File: config.mk
export PLATFORM = asap7
export DESIGN_NAME = brightness_level_controller
export DESIGN_NICKNAME = d
export VERILOG_FILES = /design/src/rtl/brightness_level_controller_pkg.sv /design/src/rtl/btn_debounce.sv /design/src/rtl/brightness_level_controller.sv
export SDC_FILE = /design/constraint.sdc
export NUM_CORES = 1
export LEC_CHECK = 0
export BUFFER_PORTS_ARGS = -buffer_cell BUFx2_ASAP7_75t_R
export CORE_ASPECT_RATIO = 1.2
export CORE_MARGIN = 1.2
export CORE_UTILIZATION = 59
export CORNER = TC
export CTS_CLUSTER_SIZE = 40
export DETAILED_ROUTE_END_ITERATION = 8
export PLACE_DENSITY = 0.8
export SETUP_SLACK_MARGIN = 10.0
export SLEW_MARGIN = 0
export SYNTH_ARGS = -nofsm -noshare
export SYNTH_HDL_FRONTEND = slang
export SYNTH_SLANG_ARGS = --single-unit
File: constraint.sdc
# times in ps, capacitances in fF
create_clock -name clk -period 410 [get_ports clk]
set_clock_uncertainty 15 [all_clocks]
set_input_delay 0 -clock clk [delete_from_list [all_inputs] [get_ports clk]]
set_output_delay 0 -clock clk [all_outputs]
set_load 10 [all_outputs]
File: src/rtl/brightness_level_controller_pkg.sv
`default_nettype none
// ============================================================================
//  Module   : brightness_level_controller_pkg
//  Brief    : Shared types and constants for the brightness level controller:
//             debounce FSM encoding, default maximum shift, pixel shift helper.
//  Revision : 1.0 - initial release
// ============================================================================
package brightness_level_controller_pkg;

    // Debounce FSM state encoding (2 bits)
    typedef enum logic [1:0] {
        DB_STABLE_LOW  = 2'b00,
        DB_WAIT_HIGH   = 2'b01,
        DB_STABLE_HIGH = 2'b10,
        DB_WAIT_LOW    = 2'b11
    } db_state_t;

    // At this shift level every 4-bit channel is fully blanked
    localparam int c_DEFAULT_MAX_SHIFT = 4;

    // Shift each RGB444 channel right by lvl; shifting 4 bits by >= 4 yields 0
    function automatic logic [11:0] shift_pixel(input logic [11:0] px,
                                                input logic [2:0]  lvl);
        logic [3:0] r_ch;
        logic [3:0] g_ch;
        logic [3:0] b_ch;
        r_ch = px[11:8] >> lvl;
        g_ch = px[7:4]  >> lvl;
        b_ch = px[3:0]  >> lvl;
        return {r_ch, g_ch, b_ch};
    endfunction

endpackage : brightness_level_controller_pkg
`default_nettype wire

File: src/rtl/btn_debounce.sv
`default_nettype none
// ============================================================================
//  Module   : btn_debounce
//  Brief    : 2-flop synchronizer plus 4-state debounce FSM for one raw button.
//             Emits a single-cycle press pulse on each accepted press.
//  Revision : 1.0 - initial release
// ============================================================================
module btn_debounce
    import brightness_level_controller_pkg::*;
#(
    parameter int DEBOUNCE_CYCLES = 1000000
) (
    input  logic clk,
    input  logic rst,
    input  logic raw,
    output logic press
);

    localparam int                 c_CNT_W    = $clog2(DEBOUNCE_CYCLES + 1);
    localparam logic [c_CNT_W-1:0] c_CNT_LAST = c_CNT_W'(DEBOUNCE_CYCLES - 1);

    logic [1:0]         r_sync;
    db_state_t          r_state;
    db_state_t          w_state_next;
    logic [c_CNT_W-1:0] r_cnt;
    logic [c_CNT_W-1:0] w_cnt_next;
    logic               r_press;
    logic               w_press_next;
    logic               w_in;

    assign w_in  = r_sync[1];
    assign press = r_press;

    // Bring the asynchronous button into the clk domain
    always_ff @(posedge clk or posedge rst) begin
        if (rst) r_sync <= 2'b00;
        else     r_sync <= {r_sync[0], raw};
    end

    // FSM state, stability counter and registered press pulse
    always_ff @(posedge clk or posedge rst) begin
        if (rst) begin
            r_state <= DB_STABLE_LOW;
            r_cnt   <= '0;
            r_press <= 1'b0;
        end else begin
            r_state <= w_state_next;
            r_cnt   <= w_cnt_next;
            r_press <= w_press_next;
        end
    end

    // Next-state logic: the count restarts on every direction change
    always_comb begin
        w_state_next = r_state;
        w_cnt_next   = r_cnt;
        w_press_next = 1'b0;
        case (r_state)
            DB_STABLE_LOW: begin
                w_cnt_next = '0;
                if (w_in) w_state_next = DB_WAIT_HIGH;
            end
            DB_WAIT_HIGH: begin
                if (!w_in) begin
                    w_state_next = DB_STABLE_LOW;
                    w_cnt_next   = '0;
                end else if (r_cnt == c_CNT_LAST) begin
                    w_state_next = DB_STABLE_HIGH;
                    w_cnt_next   = '0;
                    w_press_next = 1'b1;
                end else begin
                    w_cnt_next = r_cnt + c_CNT_W'(1);
                end
            end
            DB_STABLE_HIGH: begin
                w_cnt_next = '0;
                if (!w_in) w_state_next = DB_WAIT_LOW;
            end
            DB_WAIT_LOW: begin
                if (w_in) begin
                    w_state_next = DB_STABLE_HIGH;
                    w_cnt_next   = '0;
                end else if (r_cnt == c_CNT_LAST) begin
                    w_state_next = DB_STABLE_LOW;
                    w_cnt_next   = '0;
                end else begin
                    w_cnt_next = r_cnt + c_CNT_W'(1);
                end
            end
            default: begin
                w_state_next = DB_STABLE_LOW;
                w_cnt_next   = '0;
            end
        endcase
    end

endmodule : btn_debounce
`default_nettype wire

File: src/rtl/brightness_level_controller.sv
`default_nettype none
// ============================================================================
//  Module   : brightness_level_controller
//  Brief    : Debounced up/down buttons select a shift level that is applied
//             to an RGB444 pixel stream at frame boundaries (vsync rise).
//  Revision : 1.0 - initial release
// ============================================================================
module brightness_level_controller
    import brightness_level_controller_pkg::*;
#(
    parameter int DEBOUNCE_CYCLES = 1000000,
    parameter int MAX_SHIFT       = c_DEFAULT_MAX_SHIFT
) (
    input  logic        clk,
    input  logic        rst,
    input  logic        btn_up,
    input  logic        btn_down,
    input  logic        vsync,
    input  logic [11:0] pixel_in,
    input  logic        pixel_in_valid,
    output logic [11:0] pixel_out,
    output logic        pixel_out_valid,
    output logic [2:0]  shift_level,
    output logic        level_pending
);

    localparam logic [2:0] c_MAX_LEVEL = 3'(MAX_SHIFT);

    logic        w_press_up;
    logic        w_press_down;
    logic        w_vsync_rise;
    logic        r_vsync_d;
    logic [2:0]  r_pending;
    logic [2:0]  r_active;
    logic [11:0] r_pixel_out;
    logic        r_pixel_valid;

    btn_debounce #(.DEBOUNCE_CYCLES(DEBOUNCE_CYCLES)) u_dbn_up (
        .clk   (clk),
        .rst   (rst),
        .raw   (btn_up),
        .press (w_press_up)
    );

    btn_debounce #(.DEBOUNCE_CYCLES(DEBOUNCE_CYCLES)) u_dbn_down (
        .clk   (clk),
        .rst   (rst),
        .raw   (btn_down),
        .press (w_press_down)
    );

    assign w_vsync_rise    = vsync && !r_vsync_d;
    assign shift_level     = r_active;
    assign level_pending   = (r_pending != r_active);
    assign pixel_out       = r_pixel_out;
    assign pixel_out_valid = r_pixel_valid;

    // Remember last vsync for rising-edge detection
    always_ff @(posedge clk or posedge rst) begin
        if (rst) r_vsync_d <= 1'b0;
        else     r_vsync_d <= vsync;
    end

    // Requested level: saturating up/down, simultaneous presses cancel
    always_ff @(posedge clk or posedge rst) begin
        if (rst) begin
            r_pending <= 3'd0;
        end else if (w_press_up && !w_press_down) begin
            if (r_pending != 3'd0) r_pending <= r_pending - 3'd1;
        end else if (w_press_down && !w_press_up) begin
            if (r_pending < c_MAX_LEVEL) r_pending <= r_pending + 3'd1;
        end
    end

    // Active level follows the pre-edge pending value only at frame boundaries
    always_ff @(posedge clk or posedge rst) begin
        if (rst)               r_active <= 3'd0;
        else if (w_vsync_rise) r_active <= r_pending;
    end

    // One-cycle pixel pipeline using the level in force before this edge
    always_ff @(posedge clk or posedge rst) begin
        if (rst) begin
            r_pixel_out   <= 12'h000;
            r_pixel_valid <= 1'b0;
        end else begin
            r_pixel_valid <= pixel_in_valid;
            if (pixel_in_valid) r_pixel_out <= shift_pixel(pixel_in, r_active);
        end
    end

endmodule : brightness_level_controller
`default_nettype wire
== Word level (Yosys, flattened, before mapping) ==
Cells that the tools add are included.
Storage, ports and cells
  bits of input ports: 18
  flip-flop bits (word level): 70
Cells by class
  equality and inequality tests: 18
  mux-type cells: 32
  magnitude comparators: 1
  shifts and indexed selects: 3
  $add $sub $neg: 4
  reduce and logical (&&, ||, !) cells: 16
Operators by type and width (count)
  20-bit two-way mux: 6
  20-bit case mux with 3 select lines: 2
  20-bit by 1-bit adder with 20-bit output (second input constant): 2
  20-bit == test (second input constant): 2
  2-bit two-way mux: 12
  2-bit case mux with 4 select lines: 2
  3-bit two-way mux: 4
  4-bit by 3-bit right shift with 4-bit output: 3
  2-bit == test (second input constant): 4
  4-bit AND reduction: 2
  1-bit two-way mux: 6
  2-bit by 1-bit inequality test with 1-bit output (second input constant): 3
  3-bit by 1-bit inequality test with 1-bit output (second input constant): 2
  3-bit inequality test (second input constant): 2
  2-bit by 1-bit == test with 1-bit output (second input constant): 2
  2-bit zero test: 2
  2-bit inequality test (second input constant): 2
  2-bit nonzero test: 2
  2-bit OR reduction: 2
  3-bit by 1-bit adder with 3-bit output (second input constant): 1
  1-bit logical AND: 3
  1-bit zero test: 3
  3-bit less-than comparator (second input constant): 1
  3-bit inequality test: 1
  other kinds (3): 3

== Depth between registers and ports, before layout ==
Gate-level depths: netlist (run 1).
  word-level depth: 4
  mapped depth: 7
  depth with buffers taken out: 5

== Modules after synthesis ==
A second synthesis (run 1) with hierarchy kept.
Unflattened totals
  cell total of the unflattened synthesis: 341
  area, all modules: 52.269 um^2
Modules (own cells, without submodules)
  btn_debounce: area each 18.123 um^2, cells each 113, seq. area each 9.477 um^2, instances 2
  brightness_level_controller: area each 16.023 um^2, cells each 115, seq. area each 7.582 um^2, instances 1

== Least setup slack after synthesis (run 1) ==
Ideal clock, no wire load.
  path type: reg2reg
  start: register u_dbn_up.r_cnt[0]
  end: register u_dbn_up.r_cnt[17]
  path buffers: 2
  cell stages (with the launch flop): 8
  arrival time: 314.3 ps
  path slack: 62.2 ps
  cells stage by stage: DFFASRHQNx1 OR5x1 BUFx3 OR4x1 BUFx6f OR5x1 XOR2x2 AND2x4
Between the ends
  longest elaborated chain between the ends: 4
RTL lines
  start, declared: RTL line btn_debounce.sv:25  | logic [c_CNT_W-1:0] r_cnt;
  start signal, assigned: RTL line btn_debounce.sv:48  | r_cnt <= w_cnt_next;
  20-bit by 1-bit adder with 20-bit output / 20-bit == test (equally long branches)
  20-bit two-way mux (*): RTL line btn_debounce.sv:67, btn_debounce.sv:83
  20-bit two-way mux, on equally long branches: RTL line btn_debounce.sv:64, btn_debounce.sv:80
  20-bit case mux with 3 select lines (*): RTL line btn_debounce.sv:58  | case (r_state)
  net u_dbn_up.w_cnt_next[17]: RTL line btn_debounce.sv:26  | logic [c_CNT_W-1:0] w_cnt_next;
Mark *: on every way through the listed nets, which the timed path passes. The rest lies on a longest branch.
A chain may end at the register's enable or synchronous reset.

== Worst setup path after layout (run 1) ==
  start: register u_dbn_down.r_cnt[0]
  end: register u_dbn_down.r_cnt[19]
Between the ends
  longest elaborated chain between the ends: 4
RTL lines (RTL line)
  start, declared: btn_debounce.sv:25
  start signal, assigned: btn_debounce.sv:48
  20-bit by 1-bit adder with 20-bit output / 20-bit == test (equally long branches)
  20-bit two-way mux (*): btn_debounce.sv:67, btn_debounce.sv:83
  20-bit two-way mux, on equally long branches: btn_debounce.sv:64, btn_debounce.sv:80
  20-bit case mux with 3 select lines (*): btn_debounce.sv:58
  net u_dbn_down.w_cnt_next[19]: btn_debounce.sv:26
Marks and branches as above.

==> results of run 1 <==
power by group through the flow:
stage	sequential, mW	combinational (mW)	clock, mW
floorplan	0.138	0.0568	0
global route	0.137	0.0810	0.111
global placement	0.140	0.0677	0
detailed placement	0.141	0.0681	0
CTS	0.136	0.0769	0.106
finish	0.136	0.0777	0.104
metrics by stage:
step / utilization / hold WS, ps / instances
finish: 0.757 / 4.85 / 553
global route: 0.757 / 0.324 / 553
CTS: 0.757 / 0.135 / 553
detailed placement: 0.702 / -9.51 / 495
global placement: 0.702 / -9.55 / 495
floorplan: - / -25.4 / 398
cell usage after synthesis (all sizes together):
master and count:
XNOR2 5, AOI21 2, NOR2 9, AND4 4, XOR2 9, OR4 12, INV 37, OA211 3
AND3 35, NAND2 33, AO21 17, OR5 5, DFFASRHQN 70, OR3 16, OAI21 5, AOI22 1
AO32 3, OR2 10, AND2 21, OA21 4, NOR3 2, BUF 11, AND5 4, TIEHI 1
AO22 10
per-layer routing:
layer / routed length, um / share of wire
M4: 69 / 0.082
M2: 322 / 0.38
M3: 427 / 0.51
M6: 0 / 0
M5: 19 / 0.023
M7: 0 / 0
worst register-to-register path: stages, from the launching register on:
cell and delay [ps]:
DFFASRHQNx1 82, OR5x1 75, OR4x1 62, OR4x1 49, XOR2x2 36, AND2x2 19
final cells by class:
class | count | area (um^2)
sequential | 70 | 26.5
multi-input combinational | 210 | 21.1
fill | 434 | 19.8
timing repair buffer | 82 | 6.07
tie | 70 | 3.06
tap | 72 | 2.10
inverter | 37 | 1.63
clock buffer | 11 | 1.04
clock inverter | 1 | 0.0875
sequential cells by signal, indices dropped and copies added (netlist names):
register            flops
u_dbn_down.r_cnt       20
u_dbn_up.r_cnt         20
pixel_out              12
r_pending               3
shift_level             3
u_dbn_down.r_state      2
u_dbn_down.r_sync       2
u_dbn_up.r_state        2
u_dbn_up.r_sync         2
pixel_out_valid         1
r_vsync_d               1
u_dbn_down.press        1
u_dbn_up.press          1
cells by family (layout without fill, tap and decap cells):
family	after synthesis	in the layout	share of synthesized area
buffers and inverters	48	131	0.0503
DFF	70	70	0.529
and+or+nand+nor	151	151	0.278
other	1	70	0.000872
AOI/OAI and AO/OA	45	45	0.0971
xor gates and xnor gates	14	14	0.0448
what timing repair did:
item	CTS	global route
gates resized for setup	0	0
endpoints found under the hold margin	63	0
hold buffers	46	0
setup endpoints to repair	0	0
path summary, 6_finish.rpt:
path	startpoint	endpoint	slack, ps	cells after the start
worst min-delay path	pixel_in[10]	pixel_out[8]	5	5
worst max-delay path	u_dbn_down.r_cnt[0]	u_dbn_down.r_cnt[19]	55	5
worst max register to register	u_dbn_down.r_cnt[0]	u_dbn_down.r_cnt[19]	55	5
worst min register to register	u_dbn_down.r_sync[0]	u_dbn_down.r_sync[1]	33	1
max in group asynchronous	rst	u_dbn_down.press	271	5
min in group asynchronous	rst	pixel_out[8]	5	4
==> flow_metrics.env, run 1 <==
export IMPL_clk_pin_slew_ps=33
export IMPL_drv_slew=0
export IMPL_post_route_cell_area_um2=61.6
export IMPL_layout_commonest_cell="BUFx2"
export IMPL_synthesis_area_um2=50.2
export IMPL_critical_path_class="reg -> reg"
export IMPL_synth_seq_cells=70
export IMPL_cts_buffers_inserted=9
export IMPL_num_nets_final=498
export IMPL_busiest_layer="M2"
export IMPL_vias=3438
export IMPL_initial_core_util=0.616
export IMPL_max_slew_margin=0.368
export IMPL_synthCells=329
export IMPL_synth_area_leaders="DFFASRHQNx1 (53%), AND3x1 (5.8%), NAND2x1 (5.8%)"
export IMPL_cts_tree="done"
export IMPL_crit_path_top_delay_cell="DFFASRHQNx1"
export IMPL_p_int_mw=0.201
export IMPL_crit_required_ps=438
export IMPL_cts_sinks=70
export IMPL_detail_route_wl_per_cell_um=1.52
export IMPL_combPwrFrac=0.244
export IMPL_via_per_inst=6.22
export IMPL_grt_start_max_net_pins=46
export IMPL_use_m4=0.0172
export IMPL_die_area_um2=135
export IMPL_switching_power_mw=0.117
export IMPL_clk_path_buf_depth=2
export IMPL_ant_nets=0
export IMPL_max_stage_delay_ps=82
export IMPL_final_cell_mix="BUFx2 (89), DFFASRHQNx1 (70), TIEHIx1 (70)"
export IMPL_grt_pass1_vias=3229
export IMPL_insertion_delay_ps=61
export IMPL_drive_gt1_frac=0.310
export IMPL_power_density_nw_per_um2=5170
export IMPL_timing_setup_tns_ps=0
export IMPL_diodes=0
export IMPL_power_mw=0.318
export IMPL_min_path_type="in -> reg"
export IMPL_finalSetupViolations=0
export IMPL_cts_setup_buffers=0
export IMPL_use_m3=0.171
export IMPL_maxCapViolations=0
export IMPL_worst_pin_slew_ps=202
export IMPL_cp_top_family="simple AND/OR/NAND/NOR gates"
export IMPL_power_frac_clock=0.328
export IMPL_vdd_ir_drop_max_uv=1570
export IMPL_critical_path_cell_chain="OR5x1 > OR4x1 > OR4x1 > XOR2x2 > AND2x2"
export IMPL_overflow=0
export IMPL_core_um2=81.4
export IMPL_synth_top_cell_by_area="DFFASRHQNx1"
export IMPL_yosys_warnings=1
export IMPL_switching_share=0.369
export IMPL_finalCriticalPeriod_ps=355
export IMPL_placement_io_buffers=34
export IMPL_ys_seq_area_frac=0.529
export IMPL_worst_ep_arrival_time_ps=383
export IMPL_grt_usage=0.0809
export IMPL_h_tree_depth=3
export IMPL_die_h_um=12.5
export IMPL_dp_hpwl_um=564
export IMPL_placed_area_um2=57.1
export IMPL_finalWeightedCongestion=0.528
export IMPL_grt_pass1_wl_um=1430
export IMPL_grtUsagem2=0.182
export IMPL_leakagePower_nw=39.7
export IMPL_area_delta_synth_final_pct=22.8
export IMPL_setup_slack_ps=54.5
export IMPL_ys_types=29
export IMPL_syn_area_per_cell_um2=0.152
export IMPL_firstDrtPassIters=2
export IMPL_path_buf_inv=0
export IMPL_die_w_um=10.8
export IMPL_hold_viol=0
export IMPL_cpMostUsedCell="OR4x1"
export IMPL_period_share=0.867
export IMPL_drt_wl_total_um=838
export IMPL_root_buffer="BUFx2"
export IMPL_rows=36
export IMPL_worst_setup_path_end_kind="register"
export IMPL_rsz0062_at_grt="false"
export IMPL_crit_path_start_kind="register"
export IMPL_pwr_share_seq=0.428
export IMPL_path_max_fanout=8
export IMPL_status="complete, no violations"
export IMPL_drtIter0Drc=133
export IMPL_synth_top_area_share=0.529
export IMPL_drc=0
export IMPL_preCtsSetupSlack_ps=65.1
export IMPL_ios=35
export IMPL_fmax_mhz=2810
Power figures use the tool's default switching activity.
==> run 2: changes to the inputs <==
--- a/config.mk
+++ b/config.mk
@@ -8,11 +8,11 @@
 export BUFFER_PORTS_ARGS = -buffer_cell BUFx2_ASAP7_75t_R
 export CORE_ASPECT_RATIO = 1.2
 export CORE_MARGIN = 1.2
-export CORE_UTILIZATION = 59
+export CORE_UTILIZATION = 49
 export CORNER = TC
 export CTS_CLUSTER_SIZE = 40
 export DETAILED_ROUTE_END_ITERATION = 8
-export PLACE_DENSITY = 0.8
+export PLACE_DENSITY = 0.69
 export SETUP_SLACK_MARGIN = 10.0
 export SLEW_MARGIN = 0
 export SYNTH_ARGS = -nofsm -noshare
==> constraint.sdc (replaced) <==
# times in ps, capacitances in fF
create_clock -name clk -period 410 [get_ports clk]
set_clock_uncertainty 15 [all_clocks]
set_input_delay 41 -clock clk [delete_from_list [all_inputs] [get_ports clk]]
set_output_delay 41 -clock clk [all_outputs]
set_load 10 [all_outputs]
==> run 2 against run 1 <==
  * Setup slack improved by 10 ps
  * Clock-buffer cell count rose by 2
  * Non-clock buffer count fell by 30
  * Register-to-register slack improved by 10 ps
  * Worst hold slack got worse by 1.5 ps
  * Sequential share of layout area rose by 1.0 points
  * Clock power rose by 33%
  * Total power rose by 8.4%
==> flow_metrics.env, run 2 (synthesis results as in run 1) <==
export IMPL_die_h_um=13.5
export IMPL_firstDrtPassIters=3
export IMPL_core_um2=99.1
export IMPL_n_fill_cell=576
export IMPL_worst_setup_path_end_kind="register"
export IMPL_setup_slack_ps=64.6
export IMPL_die_area_um2=157
export IMPL_num_nets_final=468
export IMPL_max_slew_margin=0.323
export IMPL_overflow=0
export IMPL_finalWeightedCongestion=0.512
export IMPL_rsz0062_at_grt="false"
export IMPL_status="complete, no violations"
export IMPL_fmax_mhz=2900
export IMPL_hold_viol=0
export IMPL_cts_sinks=70
export IMPL_path_max_fanout=19
export IMPL_drc=0
export IMPL_preCtsSetupSlack_ps=67.4
export IMPL_ant_nets=0
export IMPL_cts_tree="done"
export IMPL_detail_route_wl_per_cell_um=1.50
export IMPL_placement_io_buffers=34
export IMPL_grt_pass1_vias=3127
export IMPL_busiest_layer="M2"
export IMPL_m2Wirelength_um=329
export IMPL_clk_path_buf_depth=2
export IMPL_insertion_delay_ps=62
export IMPL_combPwrFrac=0.204
export IMPL_finalCriticalPeriod_ps=345
export IMPL_rows=40
export IMPL_wl_m3_um=404
export IMPL_p_int_mw=0.225
export IMPL_drtIter0Drc=46
export IMPL_root_buffer="BUFx4"
export IMPL_max_stage_delay_ps=77
export IMPL_critical_path_cell_chain="OR5x1 > NOR3x1 > AND3x2 > NOR3x1 > AND2x2"
export IMPL_use_m4=0.0218
export IMPL_maxCapViolations=0
export IMPL_via_per_inst=6.14
export IMPL_hold_depth=3
export IMPL_dp_hpwl_um=569
export IMPL_clk_pin_slew_ps=22
export IMPL_pwr_share_seq=0.396
export IMPL_switching_share=0.347
export IMPL_vias=3281
export IMPL_timing_setup_tns_ps=0
export IMPL_leakagePower_nw=38.3
export IMPL_period_share=0.842
export IMPL_grt_usage=0.0663
export IMPL_cp_top_family="simple AND/OR/NAND/NOR gates"
export IMPL_path_buf_inv=0
export IMPL_grtUsagem2=0.149
export IMPL_final_cell_mix="DFFASRHQNx1 (70), TIEHIx1 (70), BUFx2 (50)"
export IMPL_initial_core_util=0.506
export IMPL_cp_depth=5
export IMPL_switching_power_mw=0.120
export IMPL_crit_path_top_delay_cell="DFFASRHQNx1"
export IMPL_reg2reg_depth=5
export IMPL_drv_slew=0
export IMPL_finalSetupViolations=0
export IMPL_vdd_ir_drop_max_uv=1750
export IMPL_min_path_type="in -> reg"
export IMPL_timing_hold_ws_ps=3.34
export IMPL_drive_gt1_frac=0.269
export IMPL_wl_m4_um=51
export IMPL_grt_pass1_wl_um=1370
export IMPL_power_frac_clock=0.400
export IMPL_grt_start_max_net_pins=71
export IMPL_ios=35
export IMPL_crit_path_start_kind="register"
export IMPL_cpMostUsedCell="NOR3x1"
export IMPL_h_tree_depth=3
export IMPL_worst_ep_arrival_time_ps=387
export IMPL_drt_wl_total_um=801
export IMPL_use_m3=0.134
export IMPL_power_density_nw_per_um2=5740
export IMPL_diodes=0
export IMPL_crit_required_ps=451
export IMPL_critical_path_class="reg -> reg"
export IMPL_worst_pin_slew_ps=217
export IMPL_die_w_um=11.6
export IMPL_area_delta_synth_final_pct=20.0
export IMPL_cts_buffers_inserted=9
==> run 2: timing repair <==
action / in CTS / in global routing
hold endpoints to repair: 8 / 0
setup buffers: 0 / 0
hold buffers: 15 / 0
resized for setup: 0 / 0
==> run 2: layout make-up <==
cell class | count | area, um^2 | share of cell area
clock buffer | 13 | 1.55 | 0.0257
sequential | 70 | 26.5 | 0.441
tap | 80 | 2.33 | 0.0388
clock inverter | 2 | 0.175 | 0.00291
timing repair buffer | 52 | 3.83 | 0.0637
inverter | 37 | 1.63 | 0.0271
multi-input combinational | 210 | 21.1 | 0.350
tie | 70 | 3.06 | 0.0509
==> run 2: path summary, 6_finish.rpt <==
| path | start | end | slack [ps] |
|---|---|---|---|
| min in group asynchronous | rst | pixel_out[11] | 17 |
| setup / recovery | u_dbn_down.r_cnt[0] | u_dbn_down.r_cnt[17] | 65 |
| hold / removal | pixel_in[10] | pixel_out[9] | 3 |
| max in group asynchronous | rst | u_dbn_down.r_cnt[19] | 307 |
| hold reg to reg | u_dbn_down.r_sync[0] | u_dbn_down.r_sync[1] | 31 |
| setup reg to reg | u_dbn_down.r_cnt[0] | u_dbn_down.r_cnt[17] | 65 |
==> run 2: routing by layer <==
layer | vias to the layer above | part of all wire
M4 | 15 | 0.064
M5 | 0 | 0.020
M7 | - | 0
M2 | 1839 | 0.41
M3 | 138 | 0.50
M1 | 1289 | -
M6 | 0 | 0
==> run 2: power groups by stage <==
stage          logic [mW]  registers, mW  clock network (mW)
2_1_floorplan      0.0568          0.138                   0
3_3_place_gp       0.0679          0.140                   0
3_5_place_dp       0.0679          0.141                   0
4_1_cts            0.0705          0.137               0.141
5_1_grt            0.0738          0.137               0.147
6_report           0.0703          0.137               0.138
==> run 2: worst reg2reg max path, stage by stage (launching register included) <==
cell	delay, ps
DFFASRHQNx1	77
OR5x1	73
NOR3x1	24
AND3x2	40
NOR3x1	61
AND2x2	48
==> run 2: metrics by stage <==
stage / cell area (um^2) / utilization / cells / power [mW]
after global routing: 60.2 / 0.607 / 534 / 0.358
after CTS: 60.2 / 0.607 / 534 / 0.348
after detailed placement: 57.4 / 0.579 / 504 / 0.208
after floorplan: 53.2 / - / 398 / 0.195
after global placement: 57.4 / 0.579 / 504 / 0.208
final: 60.2 / 0.607 / 534 / 0.345
